==> config.mk <==
export PLATFORM = ihp-sg13g2
export DESIGN_NAME = freq_gate_counter
export DESIGN_NICKNAME = d
export VERILOG_FILES = /design/src/rtl/freq_gate_counter.sv
export SDC_FILE = /design/constraint.sdc
export NUM_CORES = 1
export LEC_CHECK = 0
export BUFFER_PORTS_ARGS = -buffer_cell sg13g2_buf_2
export CORE_ASPECT_RATIO = 1.2
export CORE_MARGIN = 18
export CORE_UTILIZATION = 60
export DETAILED_ROUTE_END_ITERATION = 8
export HOLD_SLACK_MARGIN = 0.02
export PLACE_DENSITY = 0.78
export SETUP_SLACK_MARGIN = 0.4
export SLEW_MARGIN = 20
export SYNTH_ARGS = -nofsm -noshare
export SYNTH_HDL_FRONTEND = slang
export SYNTH_SLANG_ARGS = --single-unit
==> constraint.sdc <==
create_clock -name clk_ref_in -period 3.85 [get_ports clk_ref_in]
set_input_delay 1.155 -clock clk_ref_in [delete_from_list [all_inputs] [get_ports clk_ref_in]]
set_output_delay 1.155 -clock clk_ref_in [all_outputs]
set_load 0.05 [all_outputs]
==> src/rtl/freq_gate_counter.sv <==
// Gated frequency counter: counts clk_x_in rising edges per GATE_CYCLES window.
// Ports: clk_ref_in/reset_in, clk_x_in, count_out/overflow_out, valid_out/ack_in, missed_out[, bcd_out].
// Optional BCD output: define FREQ_CNT_BCD_EN.
module freq_gate_counter #(
  parameter int GATE_CYCLES = 10000000,
  parameter int CNT_W       = 24,
  parameter int DIGITS      = 8
) (
  input  logic             clk_ref_in,
  input  logic             reset_in,
  input  logic             clk_x_in,
  input  logic             ack_in,
  output logic [CNT_W-1:0] count_out,
  output logic             overflow_out,
  output logic             valid_out,
  output logic             missed_out
`ifdef FREQ_CNT_BCD_EN
  ,
  output logic [4*DIGITS-1:0] bcd_out
`endif
);

  localparam int GW = $clog2(GATE_CYCLES);
  localparam logic [GW-1:0] GATE_LAST = GW'(GATE_CYCLES - 1);

  // Conversion must finish before the next window closes.
  if (DIGITS < 1 || GATE_CYCLES < CNT_W + 3) begin : g_bad_cfg
    $error("freq_gate_counter: illegal parameters");
  end

  typedef enum logic [1:0] {
    IDLE,
    GATE,
    PUBLISH
`ifdef FREQ_CNT_BCD_EN
    ,
    CONVERT
`endif
  } state_t;

  state_t state, state_nxt;

  logic             x_meta, x_sync, x_hist;
  logic             x_edge;
  logic [GW-1:0]    gate_cnt;
  logic             counting, win_first, win_last;
  logic [CNT_W-1:0] edge_cnt, cnt_inc;
  logic             cnt_max, win_ovf, fin_ovf;
  logic [CNT_W-1:0] cap_cnt;
  logic             cap_ovf;
  logic             publish;

  always_ff @(posedge clk_ref_in or posedge reset_in) begin
    if (reset_in) begin
      x_meta <= 1'b0;
      x_sync <= 1'b0;
      x_hist <= 1'b0;
    end else begin
      x_meta <= clk_x_in;
      x_sync <= x_meta;
      x_hist <= x_sync;
    end
  end

  assign x_edge = x_sync & ~x_hist;

  assign counting  = (state != IDLE);
  assign win_first = counting && (gate_cnt == '0);
  assign win_last  = counting && (gate_cnt == GATE_LAST);
  assign publish   = (state == PUBLISH);

  always_ff @(posedge clk_ref_in or posedge reset_in) begin
    if (reset_in) begin
      gate_cnt <= '0;
    end else if (counting) begin
      gate_cnt <= win_last ? '0 : gate_cnt + GW'(1);
    end
  end

  assign cnt_max = (edge_cnt == '1);
  assign cnt_inc = (x_edge && !cnt_max) ? edge_cnt + CNT_W'(1)
                                        : edge_cnt;
  assign fin_ovf = win_ovf | (x_edge & cnt_max);

  // An edge on the first window cycle already belongs to the new window.
  always_ff @(posedge clk_ref_in or posedge reset_in) begin
    if (reset_in) begin
      edge_cnt <= '0;
      win_ovf  <= 1'b0;
    end else if (win_first) begin
      edge_cnt <= CNT_W'(x_edge);
      win_ovf  <= 1'b0;
    end else if (counting) begin
      edge_cnt <= cnt_inc;
      win_ovf  <= fin_ovf;
    end
  end

  // Result is held here while the next window is already counting.
  always_ff @(posedge clk_ref_in or posedge reset_in) begin
    if (reset_in) begin
      cap_cnt <= '0;
      cap_ovf <= 1'b0;
    end else if (win_last) begin
      cap_cnt <= cnt_inc;
      cap_ovf <= fin_ovf;
    end
  end

`ifdef FREQ_CNT_BCD_EN
  localparam int CVW = $clog2(CNT_W + 1);

  logic [CNT_W-1:0]    conv_bin;
  logic [4*DIGITS-1:0] conv_bcd, bcd_adj;
  logic [CVW-1:0]      conv_cnt;
  logic                conv_done;

  assign conv_done = (conv_cnt == CVW'(CNT_W - 1));

  always_comb begin
    bcd_adj = conv_bcd;
    for (int d = 0; d < DIGITS; d++) begin
      if (conv_bcd[4*d +: 4] >= 4'd5) begin
        bcd_adj[4*d +: 4] = conv_bcd[4*d +: 4] + 4'd3;
      end
    end
  end

  // Shift-add-3; digits beyond DIGITS fall off the top.
  always_ff @(posedge clk_ref_in or posedge reset_in) begin
    if (reset_in) begin
      conv_bin <= '0;
      conv_bcd <= '0;
      conv_cnt <= '0;
    end else if (win_last) begin
      conv_bin <= cnt_inc;
      conv_bcd <= '0;
      conv_cnt <= '0;
    end else if (state == CONVERT) begin
      conv_bin <= {conv_bin[CNT_W-2:0], 1'b0};
      conv_bcd <= {bcd_adj[4*DIGITS-2:0], conv_bin[CNT_W-1]};
      conv_cnt <= conv_cnt + CVW'(1);
    end
  end

  always_ff @(posedge clk_ref_in or posedge reset_in) begin
    if (reset_in) begin
      bcd_out <= '0;
    end else if (publish) begin
      bcd_out <= conv_bcd;
    end
  end
`endif

  always_ff @(posedge clk_ref_in or posedge reset_in) begin
    if (reset_in) begin
      state <= IDLE;
    end else begin
      state <= state_nxt;
    end
  end

  always_comb begin
    state_nxt = state;
    unique case (state)
      IDLE: state_nxt = GATE;
      GATE: begin
        if (win_last) begin
`ifdef FREQ_CNT_BCD_EN
          state_nxt = CONVERT;
`else
          state_nxt = PUBLISH;
`endif
        end
      end
`ifdef FREQ_CNT_BCD_EN
      CONVERT: begin
        if (conv_done) begin
          state_nxt = PUBLISH;
        end
      end
`endif
      PUBLISH: state_nxt = GATE;
      default: state_nxt = IDLE;
    endcase
  end

  // A publish wins over a coincident ack.
  always_ff @(posedge clk_ref_in or posedge reset_in) begin
    if (reset_in) begin
      count_out    <= '0;
      overflow_out <= 1'b0;
      valid_out    <= 1'b0;
      missed_out   <= 1'b0;
    end else if (publish) begin
      count_out    <= cap_cnt;
      overflow_out <= cap_ovf;
      valid_out    <= 1'b1;
      if (valid_out && !ack_in) begin
        missed_out <= 1'b1;
      end
    end else if (valid_out && ack_in) begin
      valid_out  <= 1'b0;
      missed_out <= 1'b0;
    end
  end

endmodule

# --- After elaboration in Yosys (flattened, before gate mapping) ---
# Cells that the tools add are included.
# Widths: inputs -> output; s select.
totals:
  input_bits: 4
  word_cells: 51
  regBits: 106
classes:
  reduce_logical: 14
  bitwise_logic: 4
  mux: 12
  add_sub_neg: 2
  eq_ne: 6
op_table:
  columns: ["cell", "count"]
  rows:
  - ["$mux 24", 4]
  - ["$add 24x1->24 const B", 2]
  - ["$eq 24x24->1 const B", 2]
  - ["$logic_not 24->1", 1]
  - ["$mux 1", 6]
  - ["$reduce_bool 2->1", 3]
  - ["$logic_and 1x1->1", 5]
  - ["$pmux 2 s2", 1]
  - ["$and 1x1->1", 2]
  - ["$eq 2x1->1 const B", 1]
  - ["$eq 2x2->1 const B", 1]
  - ["$logic_not 1->1", 2]
  - ["$logic_not 2->1", 1]
  - ["$mux 2", 1]
  - ["$ne 2x1->1 const B", 1]
  - ["$ne 2x2->1 const B", 1]
  - ["$reduce_and 2->1", 1]
  - ["$reduce_or 2->1", 1]
  - ["$not 1->1", 1]
  - ["$or 1x1->1", 1]

# --- Logic depth before layout (Yosys ltp) ---
# Gate-level depths: netlist of run 1.
logic_depth:
  word_depth: 6
  ltp_mapped: 9

# --- Worst setup path before layout of run 1 ---
# Ideal clock, no wire load.
synth_timing:
  path_kind: "register to output"
  startpoint: "reg valid_out"
  endpoint: "out valid_out"
  arrival_ps: 312
  n_path_buf: 0
  slack_ps: 2383
  t_required_ps: 2695
  stages_incl_launch_ff: 1
  cell_sequence: "dfrbpq_1"
synth_lines:
  columns: ["item", "line_no", "rtl"]
  rows:
  - ["from (decl)", "15", "output logic valid_out,"]
  - ["from (signal assigned)", "193", "valid_out <= 1'b0;"]
  - ["from (signal assigned)", "198", "valid_out <= 1'b1;"]
  - ["from (signal assigned)", "203", "valid_out <= 1'b0;"]
# No word-level cell between the ends.

# --- Worst setup path in the final report of run 1 ---
layout_timing:
  startpoint: "reg gate_cnt[0]"
  endpoint: "reg edge_cnt[2]"
layout_between:
  elab_chain_cells: 3
  word_cells_on_any_way: 4
  cone_classes: "1 x mux; 3 x reduce/logical"
layout_lines:
  columns: ["item", "line_no", "rtl"]
  rows:
  - ["from (decl)", "45", "logic [GW-1:0] gate_cnt;"]
  - ["from (signal assigned)", "76", "gate_cnt <= win_last ? '0 : gate_cnt + GW'(1);"]
  - ["$logic_not 24->1 *", "68", "assign win_first = counting && (gate_cnt == '0);"]
  - ["$logic_and 1x1->1 *", "68", null]
  - ["$mux 24 / $reduce_bool 2->1 (equally long branches)", null, null]
  - ["to (signal assigned)", "91", "edge_cnt <= CNT_W'(x_edge);"]
  - ["to (signal assigned)", "94", "edge_cnt <= cnt_inc;"]
  - ["to (decl)", "47", "logic [CNT_W-1:0] edge_cnt, cnt_inc;"]
# Every way passes the cells marked *; elsewhere a longest branch is shown, timed or not.
# A chain may end at the register's enable or synchronous reset.

==> results of run 1 <==
worst min-delay path by stage:
stage / startpoint / slack, ns / cells after the start / end
2_1_floorplan: x_meta / 0.18 / 0 / x_sync
3_3_place_gp: x_meta / 0.18 / 0 / x_sync
5_1_grt: x_sync / 0.18 / 0 / x_hist
4_1_cts: x_meta / 0.20 / 0 / x_sync
6_report: x_meta / 0.19 / 0 / x_sync
3_5_place_dp: x_meta / 0.18 / 0 / x_sync
state kept, by name (all words and copies together) (netlist names):
register and count:
edge_cnt 24, gate_cnt 24, x_sync 1, cap_ovf 1, x_hist 1, x_meta 1
overflow_out 1, valid_out 1, state 2, cap_cnt 24, win_ovf 1, count_out 24
missed_out 1
synthesized netlist by cell type:
cell | number | area share
or2_1 | 9 | 0.0084
nand3_1 | 25 | 0.023
nand3b_1 | 1 | 0.0013
or3_1 | 7 | 0.0092
nor3_2 | 4 | 0.0067
or4_1 | 7 | 0.010
buf_8 | 8 | 0.019
xor2_1 | 17 | 0.025
inv_1 | 20 | 0.011
nand4_1 | 22 | 0.025
nand2_1 | 37 | 0.028
nor4_1 | 12 | 0.013
buf_2 | 13 | 0.012
dfrbpq_1 | 106 | 0.54
a21oi_1 | 12 | 0.011
a21o_1 | 25 | 0.033
and4_1 | 5 | 0.0075
xnor2_1 | 22 | 0.033
a22oi_1 | 1 | 0.0011
nor2b_1 | 3 | 0.0028
nand2b_1 | 3 | 0.0028
nor2_1 | 28 | 0.021
and3_1 | 1 | 0.0013
buf_4 | 10 | 0.015
nor2_2 | 1 | 0.0011
mux2_1 | 27 | 0.051
buf_1 | 11 | 0.0082
nor4_2 | 5 | 0.011
o21ai_1 | 50 | 0.047
nor3_1 | 22 | 0.021
and2_1 | 4 | 0.0037
stage by stage:
| step | util | instance area [µm²] |
|---|---|---|
| after floorplan | - | 9690 |
| after global placement | 0.618 | 9730 |
| after detailed placement | 0.618 | 9730 |
| after CTS | 0.645 | 10200 |
| after global routing | 0.645 | 10200 |
| final | 0.645 | 10200 |
report_power, final:
group / total, mW / internal (mW) / switching (mW)
clock network: 0.574 / 0.318 / 0.255
logic: 0.0583 / 0.0241 / 0.0342
registers: 1.53 / 1.51 / 0.0191
layout make-up:
type	count	area, µm²
clock buffer	17	392
clock inverter	6	32.7
fill	739	5580
inverter	20	109
multi-input combinational	350	3860
sequential	106	5190
timing repair buffer	71	570
cell families (layout without fill, tap and decap cells):
logic type / after synthesis / count (layout) / share of synthesized area
flip-flops: 106 / 106 / 0.536
multiplexers: 27 / 27 / 0.0505
XOR/XNOR: 39 / 39 / 0.0584
AND/OR/NAND/NOR: 196 / 196 / 0.197
buffers and inverters: 62 / 114 / 0.0661
AO/OA/AOI/OAI: 88 / 88 / 0.0919
layout by cell type (no fill, tap or decap):
cell type / instances
dfrbpq_1: 106
o21ai_1: 50
buf_1: 41
nand2_1: 37
buf_2: 30
nor2_1: 28
mux2_1: 27
inv_1: 26
nand3_1: 25
a21o_1: 25
nand4_1: 22
xnor2_1: 22
nor3_1: 22
xor2_1: 17
buf_8: 16
a21oi_1: 12
nor4_1: 12
or2_1: 9
or3_1: 7
or4_1: 7
and4_1: 5
nor4_2: 5
nor3_2: 4
and2_1: 4
nor2b_1: 3
nand2b_1: 3
and3_1: 1
nand3b_1: 1
nor2_2: 1
a22oi_1: 1
buf_4: 1
worst max-delay path: stages (launching register included):
cell	delay (ns)
dfrbpq_1	0.22
nor4_1	0.21
nand4_1	0.37
o21ai_1	0.41
buf_1	0.24
buf_1	0.20
nor4_1	0.07
a21o_1	0.12
per-layer routing:
metal | vias to the layer above | global-route usage
Metal5 | - | 0
Metal4 | 2 | 0.00224
Metal3 | 126 | 0.112
Metal2 | 1826 | 0.226
Metal1 | 1997 | -
==> results by group, run 1 <==
Floorplanning
  – Full die area: 0.0266 mm²
  – Die Width: 152 µm
  – Initial Utilization: 0.616
  – Row cnt: 36
  – Taps Inserted: 0
  – Die Span Y: 175 µm
  – Core area: 0.0157 mm²
  – IO Pins: 31

Synth
  – Register area share after synthesis: 0.536
  – Mean Syn Cell Area: 18.7 µm²
  – Post-synthesis instance area: 0.00969 mm²
  – Post-synthesis cell type count: 31
  – Syn_nets: 522
  – Yosys warning count: 1
  – Synth Register Bits: 106
  – Syn Inst Count: 518

Timing
  – Period utilisation layout: 0.511
  – Slew HR: 0.826
  – Max-fanout violation count: 1
  – Final setup violation count: 0
  – Max Freq: 509 MHz
  – Worst Skew: 0.0130 ns
  – Hold Slack: 0.194 ns
  – Tightest Pin Transition: 0.436 ns
  – Worst setup slack after layout: 1.88 ns
  – RSZ-0062 raised after global routing: no
  – Sum Neg Setup Slack: 0 ns
  – Crit path time final: 1.97 ns
  – Final hold viol count: 0
  – Fin. max-slew vios: 0

Global route
  – Initial antenna violation count: 0
  – First-pass GRT wire length: 25500 µm
  – Gr ovfl total: 0
  – Vias in the first global route: 3975
  – All-layer global routing usage: 0.0812
  – Largest net degree at the start of global routing: 17

CTS
  – CTS Root Cell: buf_4
  – Post-cts hold buffer count: 0
  – TritonCTS buffer count: 17
  – Clock latency on the worst-skew pair: 0.34 ns
  – H-tree levels: 4
  – CTS tree: done
  – Clock slew at reported path FFs: 0.04 ns
  – CTS max path bufs: 2
  – Setup bufs post-CTS: 0
  – Resize count post-CTS: 0
  – Sink Count: 106

Finish
  – Non-Filler Instances: 570
  – Final nets: 570
  – Fraction of layout cells with a size suffix above 1: 0.100
  – P&R area growth vs syn: 4.77%
  – Antenna diodes: 0

Setup path
  – FF-to-FF Start: gate_cnt[0]
  – Crit path capture type: flip-flop
  – Worst r2r path cells: 7
  – Reg2reg setup slack: 1.88 ns
  – Crit Path Category: reg2reg
  – Nature of the critical path startpoint: flip-flop
  – Worst Setup SP: gate_cnt[0]
  – Crit-path max FO: 8
  – Worst Path Arrival: 2.19 ns
  – Worst EP required: 4.07 ns
  – Worst setup endpoint: edge_cnt[2]
  – Worst R2R End: edge_cnt[2]

Route
  – Drt first pass iters: 4
  – Routed Metal3 length: 6150 µm
  – Post-Route WL: 15400 µm
  – Initial DRC Count: 307
  – DR vias: 3951
  – DR WL/cell: 27.0 µm
  – Top layer used by detailed routing: Metal5
  – Metal4 wire len: 704 µm
  – WL Metal2: 8530 µm
  – Drt via density: 6.93
  – Final antenna-violating net count: 0
  – DRC: 0

Power and ir drop
  – Maximum VDD drop: 0.00614 V
  – Leakage: 411 nW
  – PwrDens: 213 mW/mm²
  – Total Power: 2.16 mW

Outcome
  – Status: finished, violations left
  – Failing checks: max-fanout violations

Placement
  – Placed insts: 547
  – GP Congestion: 0.472
  – Hpwl dp: 11800 µm
  – Pre-CTS WS: 1.72 ns
  – Port Buffers: 30

Min path
  – Hold WC Path Type: reg2reg

Job
  – Max_cap viols: 0
No activity file was read; power rests on OpenSTA's default activity.
==> run 2, diff against run 1 <==
==> constraint.sdc (replaced) <==
create_clock -name clk_ref_in -period 1.9 [get_ports clk_ref_in]
set_input_delay 0.57 -clock clk_ref_in [delete_from_list [all_inputs] [get_ports clk_ref_in]]
set_output_delay 0.57 -clock clk_ref_in [all_outputs]
set_load 0.05 [all_outputs]
==> results by group, run 2 (same netlist as run 1, synthesis figures left out) <==
Outcome
  – Status: finished, violations left
  – Failing checks: max-fanout violations

CTS
  – CTS max path bufs: 2 (unchanged)
  – CTS tree: done
  – TritonCTS buffer count: 17 (unchanged)
  – H-tree levels: 4 (unchanged)
  – Post-cts hold buffer count: 0 (unchanged)
  – Sink Count: 106 (unchanged)
  – CTS Root Cell: buf_4
  – Clock slew at reported path FFs: 0.04 ns (about the same)
  – Clock latency on the worst-skew pair: 0.34 ns (about the same)

Finish
  – Fraction of layout cells with a size suffix above 1: 0.159 (+0.0591)
  – P&R area growth vs syn: 9.98%
  – Fin util: 0.677 (+0.0320)
  – Antenna diodes: 0 (unchanged)
  – Most frequent cells in the layout: dfrbpq_1 (100), buf_1 (63), o21ai_1 (50)
  – Commonest non-fill, non-tap cell in the layout: dfrbpq_1
  – Final nets: 616 (+8.1%)

Global route
  – First-pass GRT wire length: 25500 µm (+0.11%)
  – All-layer global routing usage: 0.0818 (+0.000631)
  – Largest net degree at the start of global routing: 17 (unchanged)
  – Gr ovfl total: 0 (unchanged)
  – Initial antenna violation count: 0 (unchanged)
  – Vias in the first global route: 4066 (+2.3%)

Route
  – Drt first pass iters: 4 (unchanged)
  – DR vias: 4130 (+4.5%)
  – Drt via density: 6.70 (-3.3%)
  – DR WL/cell: 25.9 µm (-4.1%)
  – Post-Route WL: 15900 µm (+3.6%)
  – Initial DRC Count: 341 (+11%)
  – DRC: 0 (unchanged)
  – Final antenna-violating net count: 0 (unchanged)

Job
  – Max_cap viols: 0 (unchanged)

Power and ir drop
  – Leakage: 380 nW (-7.6%)
  – PwrDens: 413 mW/mm² (+94%)
  – Maximum VDD drop: 0.00766 V (+25%)

Min path
  – Hold WC Path Type: reg2reg
  – Hold-critical path depth: 0 (unchanged)

Timing
  – Tightest Pin Transition: 0.278 ns (-0.159 ns)
  – Worst Skew: 0.00985 ns (-0.00311 ns)
  – Max Freq: 705 MHz (+39%)
  – Hold Slack: 0.196 ns (+0.00215 ns)
  – Sum Neg Setup Slack: 0 ns (unchanged)
  – Crit path time final: 1.42 ns (-0.547 ns)
  – Period utilisation layout: 0.747 (+0.236)
  – Final setup violation count: 0 (unchanged)
  – RSZ-0062 raised after global routing: no
  – Slew HR: 0.889 (+0.0632)
  – Final hold viol count: 0 (unchanged)
  – Max-fanout violation count: 1 (unchanged)
  – Fin. max-slew vios: 0 (unchanged)

Setup path
  – Worst EP required: 2.13 ns (-1.94 ns)
  – Critical Path Stages: 7 (unchanged)
  – Crit Path Category: reg2reg
  – Crit path largest cell delay: 0.24 ns (-0.17 ns)
  – Worst Path Arrival: 1.65 ns (-0.54 ns)
  – Crit-path max FO: 7 (-1)
  – Worst Path Buf+Inv: 2 (unchanged)
  – Cell breakdown of the critical path: and4_1 -> nand4_1 -> buf_2 -> buf_1 -> o21ai_1 -> a21o_1 -> a21o_1
  – Crit path capture type: flip-flop
  – Worst r2r path cells: 7 (unchanged)
  – Slowest CP cell: dfrbpq_1
  – Crit-path leading delay family: compound AO/OA/AOI/OAI gates
  – Nature of the critical path startpoint: flip-flop
  – Worst path most repeated cell: a21o_1

Floorplanning
  – Full die area: 0.0266 mm² (unchanged)
  – Die Width: 152 µm (unchanged)
  – Row cnt: 36 (unchanged)
  – Die Span Y: 175 µm (unchanged)
  – Taps Inserted: 0 (unchanged)
  – Initial Utilization: 0.616 (unchanged)
  – IO Pins: 31 (unchanged)
  – Core area: 0.0157 mm² (unchanged)

Placement
  – Port Buffers: 30 (unchanged)
  – Hpwl dp: 11700 µm (-0.76%)
  – GP Congestion: 0.477 (+1.0%)
[run 2: changes by cell type in the layout (fill, tap and decap cells not counted), sizes merged]
cell,delta
buf,+46
[run 2: timing repair]
action	4_1_cts	5_1_grt
resized for setup	1	26
setup buffers	8	22
setup endpoints to repair	39	52
pin swaps	9	17
[run 2: layer usage]
layer | track usage | part of all wire | routed length (µm) | vias to the layer above
Metal2 | 0.226 | 0.55 | 8730 | 1897
Metal4 | 0.00103 | 0.045 | 712 | 0
Metal5 | 0 | 0 | 0 | -
Metal1 | - | - | - | 2098
Metal3 | 0.115 | 0.41 | 6500 | 135
[run 2: cell type report]
cell class / count / area [µm²]
timing repair buffer: 117 / 989
sequential: 106 / 5200
fill: 736 / 5080
clock buffer: 17 / 392
multi-input combinational: 350 / 3930
inverter: 20 / 114
clock inverter: 6 / 32.7
[run 2: final timing paths]
check                        startpoint     endpoint  slack (ns)
max                        edge_cnt[19]  edge_cnt[7]        0.48
min                              x_meta       x_sync        0.20
max reg2reg                edge_cnt[19]  edge_cnt[7]        0.48
min reg2reg                      x_meta       x_sync        0.20
max in group asynchronous      reset_in       x_hist        0.94
min in group asynchronous      reset_in  cap_cnt[14]        0.59
[run 2: where the power goes]
part           total, mW  internal, mW  switching, mW
registers           3.10          3.06         0.0392
logic              0.127        0.0543         0.0722
clock network       1.18         0.646          0.530
total               4.40          3.76          0.641
[run 2: through the flow]
step	total power, mW	cells	setup WS, ns	cell area (µm²)
6_report	4.40	616	0.481	10700
3_5_place_dp	3.25	563	0.288	9870
4_1_cts	4.41	594	0.405	10400
5_1_grt	4.51	616	0.377	10700
3_3_place_gp	3.25	563	0.336	9870
2_1_floorplan	3.24	518	0.593	9700
